==> src/rtl/alu_dispatch_pkg.sv <==
// Shared types and instruction field layout for the ALU dispatch block.
// ALU operation encoding, dispatch FSM states and field positions live here.
package alu_dispatch_pkg;

  typedef enum logic [3:0] {
    ALU_ADD   = 4'd0,
    ALU_SUB   = 4'd1,
    ALU_AND   = 4'd2,
    ALU_OR    = 4'd3,
    ALU_XOR   = 4'd4,
    ALU_SLL   = 4'd5,
    ALU_SRL   = 4'd6,
    ALU_SRA   = 4'd7,
    ALU_SLT   = 4'd8,
    ALU_SLTU  = 4'd9,
    ALU_PASSA = 4'd10,
    ALU_PASSB = 4'd11
  } alu_op_t;

  typedef enum logic [1:0] {
    DS_IDLE,
    DS_READ,
    DS_EXEC,
    DS_WB
  } dispatch_state_t;

  localparam int OP_HI       = 15;
  localparam int OP_LO       = 12;
  localparam int RD_HI       = 11;
  localparam int RD_LO       = 9;
  localparam int RS1_HI      = 8;
  localparam int RS1_LO      = 6;
  localparam int IMM_SEL_BIT = 5;
  localparam int IMM_HI      = 4;
  localparam int IMM_LO      = 0;
  localparam int RS2_HI      = 2;
  localparam int RS2_LO      = 0;

  localparam logic [3:0] ALU_OP_MAX = 4'd11;

  // Op codes above ALU_OP_MAX have no alu arm and must be rejected.
  function automatic logic isLegalOp(input logic [3:0] opRaw);
    return (opRaw <= ALU_OP_MAX);
  endfunction

endpackage

==> src/rtl/alu_instr_decode.sv <==
// Combinational field splitter for 16-bit ALU instructions.
module alu_instr_decode
  import alu_dispatch_pkg::*;
(
  input  logic [15:0] instr_i,
  output alu_op_t     op_o,
  output logic [2:0]  rd_o,
  output logic [2:0]  rs1_o,
  output logic [2:0]  rs2_o,
  output logic [4:0]  imm_o,
  output logic        immSel_o,
  output logic        legal_o
);

  logic [3:0] opRaw;

  assign opRaw    = instr_i[OP_HI:OP_LO];
  assign op_o     = alu_op_t'(opRaw);
  assign rd_o     = instr_i[RD_HI:RD_LO];
  assign rs1_o    = instr_i[RS1_HI:RS1_LO];
  assign rs2_o    = instr_i[RS2_HI:RS2_LO];
  assign imm_o    = instr_i[IMM_HI:IMM_LO];
  assign immSel_o = instr_i[IMM_SEL_BIT];
  assign legal_o  = isLegalOp(opRaw);

endmodule

==> src/rtl/alu_dispatch.sv <==
// ALU dispatch initiator: accept, read operands, execute, write back (4 cycles).
// Optional ALU_DISPATCH_FLAGS_EN adds registered zero/negative result flags.
module alu_dispatch
  import alu_dispatch_pkg::*;
#(
  parameter int REG_W  = 16,
  parameter int OPND_W = 8,
  parameter int NREG   = 8
) (
  input  logic                    clock,
  input  logic                    reset,
  input  logic                    instr_valid,
  input  logic [15:0]             instr,
  output logic                    instr_ready,
  output logic [$clog2(NREG)-1:0] rf_raddr1,
  output logic [$clog2(NREG)-1:0] rf_raddr2,
  input  logic [REG_W-1:0]        rf_rdata1,
  input  logic [REG_W-1:0]        rf_rdata2,
  output logic                    rf_we,
  output logic [$clog2(NREG)-1:0] rf_waddr,
  output logic [REG_W-1:0]        rf_wdata,
  output alu_op_t                 alu_op,
  output logic [OPND_W-1:0]       alu_input1,
  output logic [OPND_W-1:0]       alu_input2,
  input  logic [REG_W-1:0]        alu_result,
  output logic                    done,
  output logic                    illegal
`ifdef ALU_DISPATCH_FLAGS_EN
  ,
  output logic                    flag_z,
  output logic                    flag_n
`endif
);

  localparam int AW = $clog2(NREG);

  alu_op_t    decOp;
  logic [2:0] decRd;
  logic [2:0] decRs1;
  logic [2:0] decRs2;
  logic [4:0] decImm;
  logic       decImmSel;
  logic       decLegal;

  alu_instr_decode uDecode (
    .instr_i  (instr),
    .op_o     (decOp),
    .rd_o     (decRd),
    .rs1_o    (decRs1),
    .rs2_o    (decRs2),
    .imm_o    (decImm),
    .immSel_o (decImmSel),
    .legal_o  (decLegal)
  );

  dispatch_state_t   state_q;
  logic              ready_q;
  alu_op_t           opLat_q;
  logic [AW-1:0]     rd_q;
  logic              immSel_q;
  logic [4:0]        imm_q;
  logic [AW-1:0]     raddr1_q;
  logic [AW-1:0]     raddr2_q;
  alu_op_t           aluOp_q;
  logic [OPND_W-1:0] op1_q;
  logic [OPND_W-1:0] op2_q;
  logic              rfWe_q;
  logic [AW-1:0]     waddr_q;
  logic [REG_W-1:0]  wdata_q;
  logic              done_q;
  logic              illegal_q;

  logic [OPND_W-1:0] op1_d;
  logic [OPND_W-1:0] op2_d;

  // Only the low OPND_W bits of each register feed the alu.
  logic unusedRdataHi;
  assign unusedRdataHi = ^{rf_rdata1[REG_W-1:OPND_W], rf_rdata2[REG_W-1:OPND_W]};

  always_comb begin
    op1_d = rf_rdata1[OPND_W-1:0];
    op2_d = rf_rdata2[OPND_W-1:0];
    if (immSel_q) begin
      op2_d = OPND_W'(imm_q);
    end
  end

`ifdef ALU_DISPATCH_FLAGS_EN
  logic flagZ_q;
  logic flagN_q;
`endif

  // Operands are captured in READ, so a writeback to rs1/rs2 cannot disturb them.
  always_ff @(posedge clock) begin
    if (reset) begin
      state_q   <= DS_IDLE;
      ready_q   <= 1'b1;
      opLat_q   <= ALU_ADD;
      rd_q      <= '0;
      immSel_q  <= 1'b0;
      imm_q     <= '0;
      raddr1_q  <= '0;
      raddr2_q  <= '0;
      aluOp_q   <= ALU_ADD;
      op1_q     <= '0;
      op2_q     <= '0;
      rfWe_q    <= 1'b0;
      waddr_q   <= '0;
      wdata_q   <= '0;
      done_q    <= 1'b0;
      illegal_q <= 1'b0;
`ifdef ALU_DISPATCH_FLAGS_EN
      flagZ_q   <= 1'b0;
      flagN_q   <= 1'b0;
`endif
    end else begin
      done_q    <= 1'b0;
      illegal_q <= 1'b0;
      rfWe_q    <= 1'b0;
      unique case (state_q)
        DS_IDLE: begin
          if (instr_valid) begin
            if (decLegal) begin
              opLat_q  <= decOp;
              rd_q     <= AW'(decRd);
              immSel_q <= decImmSel;
              imm_q    <= decImm;
              raddr1_q <= AW'(decRs1);
              raddr2_q <= AW'(decRs2);
              ready_q  <= 1'b0;
              state_q  <= DS_READ;
            end else begin
              illegal_q <= 1'b1;
            end
          end
        end
        DS_READ: begin
          op1_q   <= op1_d;
          op2_q   <= op2_d;
          aluOp_q <= opLat_q;
          state_q <= DS_EXEC;
        end
        DS_EXEC: begin
          // alu_op drops back to ADD so the alu never decodes an undefined arm.
          aluOp_q <= ALU_ADD;
          wdata_q <= alu_result;
          waddr_q <= rd_q;
          rfWe_q  <= (rd_q != '0);
          done_q  <= 1'b1;
`ifdef ALU_DISPATCH_FLAGS_EN
          flagZ_q <= (alu_result == '0);
          flagN_q <= alu_result[REG_W-1];
`endif
          state_q <= DS_WB;
        end
        DS_WB: begin
          ready_q <= 1'b1;
          state_q <= DS_IDLE;
        end
        default: begin
          ready_q <= 1'b1;
          state_q <= DS_IDLE;
        end
      endcase
    end
  end

  assign instr_ready = ready_q;
  assign rf_raddr1   = raddr1_q;
  assign rf_raddr2   = raddr2_q;
  assign rf_we       = rfWe_q;
  assign rf_waddr    = waddr_q;
  assign rf_wdata    = wdata_q;
  assign alu_op      = aluOp_q;
  assign alu_input1  = op1_q;
  assign alu_input2  = op2_q;
  assign done        = done_q;
  assign illegal     = illegal_q;
`ifdef ALU_DISPATCH_FLAGS_EN
  assign flag_z      = flagZ_q;
  assign flag_n      = flagN_q;
`endif

endmodule

==> config.mk <==
export PLATFORM = ihp-sg13g2
export DESIGN_NAME = alu_dispatch
export DESIGN_NICKNAME = d
export VERILOG_FILES = /design/src/rtl/alu_dispatch_pkg.sv /design/src/rtl/alu_instr_decode.sv /design/src/rtl/alu_dispatch.sv
export SDC_FILE = /design/constraint.sdc
export NUM_CORES = 1
export LEC_CHECK = 0
export BUFFER_PORTS_ARGS = -buffer_cell sg13g2_buf_1
export CORE_MARGIN = 20
export CORE_UTILIZATION = 28
export DETAILED_ROUTE_END_ITERATION = 8
export SETUP_SLACK_MARGIN = 0.4
export SLEW_MARGIN = 20
export SYNTH_ARGS = -nofsm -noshare
export SYNTH_HDL_FRONTEND = slang
export SYNTH_HIERARCHICAL = 1
export SYNTH_SLANG_ARGS = --single-unit
==> constraint.sdc <==
create_clock -name clock -period 1.05 [get_ports clock]
set_input_delay 0 -clock clock [delete_from_list [all_inputs] [get_ports clock]]
set_output_delay 0 -clock clock [all_outputs]
set_load 0.005 [all_outputs]
==> run metrics, run 1 <==
outcome finished with violations; failing checks fanout limit; post-synth top area cell dfrbpq_1; top cells by area, synth dfrbpq_1, nand2_1, mux2_1, a21oi_1, nor2b_1; # Taps 0; maximum vdd drop roughly 0.0090 V; CP endpoint kind register; Crit Path Category reg2reg; first-pass GRT wire length between 15000 and 20000 µm; leak pwr 681 nW; Synth Flop Type dfrbpq_1; routed wl Metal3 roughly 5700 µm; GR Overflow Total 0; wire per inst ~23 µm; core area approximately 19000 µm²; pre-CTS setup slack roughly 75 ps; worst skew pair latency 290 ps; hpwl dp between 8000 and 9000 µm; Final Max Slew Viols 0; Diodes inserted 0; max-fanout violation count 1; die width 180 µm; Final min period 911 ps; crit path buf inv count 3; Crit-path slowest cell dfrbpq_2; max incr delay on CP about 190 ps; R2R depth 6; Hold Slack 27.5 ps; Area growth, synth to finish 69.3%; chip height 180 µm; area fraction of the dominant cell type after synthesis 0.573; largest net degree at the start of global routing 17; I/O Pins around 120; Worst-Margin Slew 248 ps; period utilization 0.868; CTS Buf Count 17; CTS root buffer buf_8; H-Tree Level Count 4; fraction of layout cells with a size suffix above 1 0.236; DR pass1 iterations 4; final setup TNS 0 ps; GRT Util Overall 0.0556; Area after DPL ~6800 µm²; DRT Metal2 WL just over 7000 µm; vias in the first global route slightly below 3000; CTS tree built; RSZ-0062 raised after global routing yes; final std cell area, no fill around 9000 µm²; Syn Std Cell Area ~5500 µm²; Final Skew just over 5 ps; initial core utilization 0.289; clock slew at reported path FFs 30 ps; # nets final between 600 and 700; HP Class in2reg; Yosys warning count 4; Sink Count 64; final hold vios 0; remaining antenna violation count 0; most common cell in the netlist dfrbpq_1; Setup Viol. Count Final 0; Req. time, crit path between 1000 and 1500 ps; number of DRC markers in iteration 0 around 120; type of origin of the critical path register; Via density approximately 4.7; # DRC 0; initial antenna violation count 0; post-synthesis sequential area ratio 0.573; post-synthesis cell count roughly 300; worst endpoint data arrival time between 1000 and 1500 ps; DR WL Metal4 57 µm; DIE AREA approximately 32000 µm²; post-synthesis cell type count 23; vias approximately 2700; Worst Setup Slack, final between 100 and 150 ps; Avg Cell Area, Syn approximately 18 µm²; cells along the critical path buf_2, buf_2, nor2b_2, buf_8, nand2_2, a21oi_2; WHS Path Cells 3; Clock Tree Buf Depth 2; synth cell count leaders dfrbpq_1, nand2_1, a21oi_1; critical path depth 6; final wirelength 12900 µm; critical-path maximum fanout 8; Worst path most repeated cell buf_2; RD Place Congestion roughly 0.5; Rows 36; Slew HR 0.901; Yosys reg bits 64; Buffers on Ports 99; Cell Pwr Density between 800 and 900 nW/µm²; Fmax achieved between 1 and 1.5 GHz; delay-heaviest family, CP buffers and inverters; Max Cap Viol 0
-- sequential cells by signal, indices dropped and copies added, names as in the netlist, 2 cells and up --
| register | count |
|---|---|
| rf_wdata | 16 |
| alu_input1 | 8 |
| alu_input2 | 8 |
| imm_q | 5 |
| alu_op | 4 |
| opLat_q | 4 |
| rd_q | 3 |
| rf_raddr1 | 3 |
| rf_raddr2 | 3 |
| rf_waddr | 3 |
| state_q | 2 |
-- layer usage --
layer	vias to the layer above	track usage	share of wire
Metal1	1480	-	-
Metal2	1184	0.140	0.56
Metal3	19	0.0881	0.44
Metal4	0	0	0.0044
Metal5	-	0	0
-- worst paths after layout --
check / slack (ps) / to / from
worst max-delay path: 140 / rf_wdata[6] / state_q[1]
worst min-delay path: 30 / instr_ready / reset
worst max register to register: 140 / rf_wdata[6] / state_q[1]
worst min register to register: 290 / alu_input2[6] / alu_input2[6]
-- layout make-up --
cell class / instances / area (µm²)
Fill cell: 1110 / 9670
Inverter: 7 / 38.1
Timing Repair Buffer: 208 / 2510
Sequential cell: 64 / 3140
Multi-Input combinational cell: 193 / 2260
Clock buffer: 32 / 858
Tie cell: 64 / 464
-- cells by family after synthesis --
group | after synthesis | synth area share
compound gates | 48 | 0.0845
buf+inv | 47 | 0.0766
flops | 64 | 0.573
mux | 22 | 0.0729
other cells | 1 | 0.00133
simple gates | 123 | 0.192
-- cells in the final DEF, fill, tap and decap left out, drive strengths merged --
cell type,n
dfrbpq,64
nand2b,11
nand2,59
inv,7
nand3,4
o21ai,1
a21oi,42
nor2b,40
nand3b,3
buf,190
nor3,4
tiehi,64
mux2,22
nor2,1
nor4,1
dlygate4sd3,50
a221oi,5
-- worst min-delay path, delay by kind of cell --
kind            cells  cell delay [ps]
buf+inv             1              150
compound gates      2              130
-- per-stage QoR --
step	power [mW]	util	cells
after detailed placement	4.07	0.358	465
final	7.72	0.489	568
after floorplan	3.90	-	368
after CTS	7.76	0.477	560
after global placement	4.06	0.358	465
after global routing	7.99	0.489	568
-- power breakdown --
part / switching, mW / internal [mW] / total [mW]
clock: 0.920 / 2.43 / 3.36
sequential: 0.0496 / 3.48 / 3.53
combinational: 0.329 / 0.511 / 0.840
-- what timing repair did --
| action | CTS | global route |
|---|---|---|
| gates resized for setup | 75 | 21 |
| hold buffers | 48 | 2 |
| setup buffers | 15 | 6 |
| pin swaps | 35 | 16 |
| endpoints found under the hold margin | 54 | 3 |
| setup endpoints to repair | 64 | 64 |
Note: power is estimated with default switching activity, not from simulation.
==> run 2: changes to the inputs <==
==> constraint.sdc (replaced) <==
create_clock -name clock -period 1 [get_ports clock]
set_input_delay 0 -clock clock [delete_from_list [all_inputs] [get_ports clock]]
set_output_delay 0 -clock clock [all_outputs]
set_load 0.005 [all_outputs]
==> run metrics, run 2 (same netlist as run 1, synthesis figures left out) <==
post-placement cell count approximately 460; Hold Slack 72.2 ps; Diodes inserted 0; commonest non-fill, non-tap cell in the layout buf_1; # Taps 0; Max Cap Viol 0; # DRC 0; Area after DPL about 6800 µm²; final std cell area, no fill approximately 9200 µm²; Setup Viol. Count Final 0; Area growth, synth to finish 68.8%; Sink Count 64; final wirelength around 13000 µm; vias in the first global route slightly below 3000; Rows 36; Worst-Margin Slew between 200 and 250 ps; WHS Path Cells 3; max reg flops 16; outcome finished with violations; RD Place Congestion ~0.50; Worst R2R Start state_q[1]; I/O Pins about 120; DR WL Metal4 around 230 µm; FF-to-FF End alu_input2[5]; most frequent cells in the layout buf_1, tiehi, dlygate4sd3_1; Slew HR 0.918; Filler cells roughly 1100; routed wl Metal3 about 5400 µm; Final Max Slew Viols 0; CP endpoint kind register; Clock Tree Buf Depth 2; type of origin of the critical path register; Req. time, crit path around 1200 ps; HP Class in2reg; core area about 19000 µm²; DR pass1 iterations 4; GR Overflow Total 0; remaining antenna violation count 0; Via density 4.68; failing checks fanout limit; largest net degree at the start of global routing 17; hold path start reset; RSZ-0062 raised after global routing yes; Fmax achieved roughly 1.1 GHz; total power between 8 and 9 mW; DRT Metal2 WL between 7000 and 8000 µm; final setup TNS 0 ps; Final min period between 900 and 1000 ps; Worst Setup Slack, final slightly above 90 ps; wire per inst roughly 22 µm; post-layout util 0.488; maximum vdd drop about 0.024 V; GRT Util Overall 0.0537; fraction of layout cells with a size suffix above 1 0.279; chip height between 150 and 200 µm; R2R depth 6; max-fanout violation count 1; # nets final 631; leak pwr 680 nW; DIE AREA approximately 32000 µm²; pre-CTS setup slack ~63 ps; worst skew pair latency 290 ps; CTS root buffer buf_8; final hold vios 0; CTS tree built; area of the multi-input gates 2120 µm²; period utilization 0.908; Hold EP rf_raddr1[1]; crit path from state_q[1]; worst endpoint data arrival time about 1100 ps; clock slew at reported path FFs 30 ps; number of DRC markers in iteration 0 around 140; final std cells w/o fill around 580; FF/Latch Area about 3200 µm²; R2R Setup Slk 90 ps; first-pass GRT wire length between 15000 and 20000 µm; initial core utilization 0.289; initial antenna violation count 0; Cell Pwr Density 875 nW/µm²; CTS Buf Count 17; H-Tree Level Count 4; Crit Path Category reg2reg; vias between 2000 and 3000; Final Skew between 4 and 5 ps; Buffers on Ports about 100; critical-path maximum fanout 4; die width ~180 µm; hpwl dp between 8000 and 9000 µm
[run 2: cell count changes in the layout (fill, tap and decap cells not counted), sizes merged]
cell	delta
buf	+10
dlygate4sd3	-1
[run 2: area by class of cell]
type                    count  area share
tie cells                  64      0.0503
repair buffers            217       0.279
inverters                   7     0.00412
clock buffers              32      0.0929
flip-flops and latches     64       0.344
multi-input cells         193       0.230
[run 2: report_power, final]
part           total (mW)  switching (mW)  internal (mW)
Combinational       0.851           0.323          0.528
Clock                3.51           0.956           2.56
Sequential           3.72          0.0565           3.67
Total                8.09            1.34           6.75
[run 2: critical path: stages (launching register included)]
cell and delay, ps:
dfrbpq_2 200, buf_8 80, buf_8 70, nor2b_2 100
buf_2 120, nand3b_1 110, a21oi_2 90
[run 2: worst max path at each step]
stage | endpoint | slack (ps) | depth (start not counted)
3_5_place_dp | rf_raddr2[1] | 60 | 5
2_1_floorplan | imm_q[0] | 190 | 4
3_3_place_gp | rf_raddr1[1] | 90 | 4
4_1_cts | opLat_q[3] | 90 | 5
5_1_grt | alu_input2[0] | 60 | 5
6_report | alu_input2[5] | 90 | 6
[run 2: what timing repair did]
item                                    in CTS  in global routing
setup buffers                               18                 14
endpoints found under the setup margin      69                 96
resized for setup                           56                 66
endpoints found under the hold margin       53                  0
pin swaps                                    8                  9
hold buffers                                49                  0
[run 2: routing by layer]
metal	track usage	share of wire	up-vias
Metal1	-	-	1508
Metal2	0.136	0.56	1155
Metal3	0.0845	0.43	39
Metal4	0	0.018	0
Metal5	0	0	-
==> run 3: changes to the inputs <==
--- a/config.mk
+++ b/config.mk
@@ -5,6 +5,7 @@
 export SDC_FILE = /design/constraint.sdc
 export NUM_CORES = 1
 export LEC_CHECK = 0
+export ABC_AREA = 1
 export BUFFER_PORTS_ARGS = -buffer_cell sg13g2_buf_1
 export CORE_MARGIN = 20
 export CORE_UTILIZATION = 28
==> run metrics, run 3 <==
outcome finished with violations; failing checks hold timing, fanout limit; max-fanout violation count 1; I/O Pins about 120; crit path from state_q[1]; Cell Pwr Density about 920 nW/µm²; number of DRC markers in iteration 0 146; most frequent cells in the layout buf_1, tiehi, inv_1; post-synth top area cell dfrbpq_1; Avg Cell Area, Syn around 16 µm²; die width 182 µm; R2R Setup Slk 170 ps; post-synthesis cell count about 360; Simple-Gate Fraction of Synth Area 0.195; Req. time, crit path about 1200 ps; # nets final 682; # Taps 0; Setup Viol. Count Final 0; CTS Buf Count 17; most common cell in the netlist dfrbpq_1; RSZ-0062 raised after global routing yes; Area after DPL between 6000 and 7000 µm²; remaining antenna violation count 0; Syn Std Cell Area between 5000 and 6000 µm²; DIE AREA around 33000 µm²; Clock Tree Buf Depth 2; initial antenna violation count 0; hpwl dp 9590 µm; Final Skew around 11 ps; switching portion of total power 0.185; final setup TNS 0 ps; Slew HR 0.892; chip height between 150 and 200 µm; post-layout util 0.484; Yosys warning count 4; delay-heaviest family, CP simple AND/OR/NAND/NOR gates; largest net degree at the start of global routing 17; Psw roughly 1.6 mW; first-pass GRT wire length 20400 µm; Clk pwr share 0.412; post-synthesis cell type count 20; Rows 36; post-synthesis mux area share 0; CTS tree built; hold path start instr[15]; sequential share of power 0.452; FF-to-FF End opLat_q[1]; Worst R2R Start state_q[1]; leak pwr ~710 nW; Hold Slack -2.84 ps; final std cell area, no fill 9350 µm²; Worst-Margin Slew about 270 ps; DR pass1 iterations 4; synth cell count leaders dfrbpq_1, inv_1, a21oi_1; # DRC 0; maximum vdd drop about 0.018 V; Final min period approximately 830 ps; vias around 2900; Yosys reg bits between 60 and 70; Buffers on Ports roughly 100; Filler cells around 1100; worst endpoint data arrival time 1000 ps; CP endpoint kind register; Crit Path Category reg2reg; clock slew at reported path FFs ~30 ps; Internal 7.01 mW; Area growth, synth to finish 65.0%; Max Cap Viol 0; Final Max Slew Viols 0; crit path buf inv count 2; area of the multi-input gates around 1900 µm²; R2R depth 6; Sink Count 64; period utilization 0.831; final wirelength approximately 13000 µm; area fraction of the dominant cell type after synthesis 0.553; worst skew pair latency 290 ps; top cells by area, synth dfrbpq_1, nor2_2, a21oi_1, o21ai_1, inv_1; critical-path maximum fanout 7; post-synthesis xor/xnor area fraction 0.00256; GRT Util Overall 0.0542; H-Tree Level Count 4; Fmax achieved 1.20 GHz; area fraction in compound gates after synthesis 0.110; Via density ~4.5; share of power burned in combinational logic 0.136; Crit-path slowest cell dfrbpq_2; vias in the first global route between 3000 and 4000; post-synthesis sequential area ratio 0.553; final hold vios 1; CTS root buffer buf_8; initial core utilization 0.293; commonest non-fill, non-tap cell in the layout buf_1; wire per inst 21.2 µm; FF/Latch Area around 3200 µm²; cells along the critical path nor2_2, inv_2, nor2_2, buf_8, nor2_2, nor2_2; GR Overflow Total 0; Diodes inserted 0; core area 19300 µm²; RD Place Congestion ~0.54; largest family of logic cells by synthesized area simple AND/OR/NAND/NOR gates; max reg flops 16; HP Class in2reg; critical path depth 6; CP endpoint opLat_q[1]; Worst path most repeated cell nor2_2; Synth Flop Type dfrbpq_1; type of origin of the critical path register; max incr delay on CP around 210 ps; fraction of layout cells with a size suffix above 1 0.280
run 3: cell type report:
cell class              count  share of cell area
multi-input cells         193               0.201
inverters                  59              0.0371
tie cells                  64              0.0497
repair buffers            216               0.282
clock buffers              32              0.0918
flip-flops and latches     64               0.339
run 3: how the worst min path moves through the flow:
| stage | slack [ps] | endpoint | cells past startpoint |
|---|---|---|---|
| 3_5_place_dp | 190 | illegal | 3 |
| 2_1_floorplan | 90 | illegal | 2 |
| 6_report | -3 | state_q[0] | 4 |
| 5_1_grt | 10 | state_q[0] | 4 |
| 4_1_cts | -100 | illegal | 3 |
| 3_3_place_gp | 180 | illegal | 3 |
run 3: cells by family after synthesis:
group / count (synthesis)
compound gates: 69
xor+xnor: 1
buf+inv: 97
flops: 64
other cells: 1
simple gates: 123
run 3: power by group through the flow:
stage	logic, mW	registers [mW]	clock network [mW]
floorplan	0.543	3.89	0
finish	1.17	3.89	3.54
detailed placement	0.702	3.90	0
global route	1.29	3.90	3.73
CTS	1.05	3.87	3.60
global placement	0.684	3.89	0
run 3: worst reg2reg max path, stage delays in order (launching register included):
cell and delay, ps:
dfrbpq_2 210, nor2_2 110, inv_2 50, nor2_2 130
buf_8 130, nor2_2 40, nor2_2 50
run 3: through the flow:
| stage | hold WS (ps) | total power [mW] | worst slack [ps] | std cells |
|---|---|---|---|---|
| CTS | -99.8 | 8.53 | 154 | 611 |
| finish | -2.84 | 8.60 | 169 | 628 |
| detailed placement | 189 | 4.61 | 60.8 | 511 |
| floorplan | 92.6 | 4.43 | 273 | 418 |
| global route | 10.2 | 8.93 | 114 | 628 |
| global placement | 182 | 4.58 | 119 | 511 |
run 3: per-layer routing:
metal   routed length (µm)  track usage  share of wire  up-vias
Metal5                   0            0              0        -
Metal4                 117            0         0.0088        0
Metal3                5790       0.0860           0.44       22
Metal2                7400        0.136           0.56     1213
Metal1                   -            -              -     1619
run 3: what timing repair did:
action	4_1_cts	5_1_grt
resized for setup	61	64
endpoints found under the hold margin	49	1
hold buffers	45	1
endpoints found under the setup margin	64	96
pin swaps	39	11
setup buffers	23	16
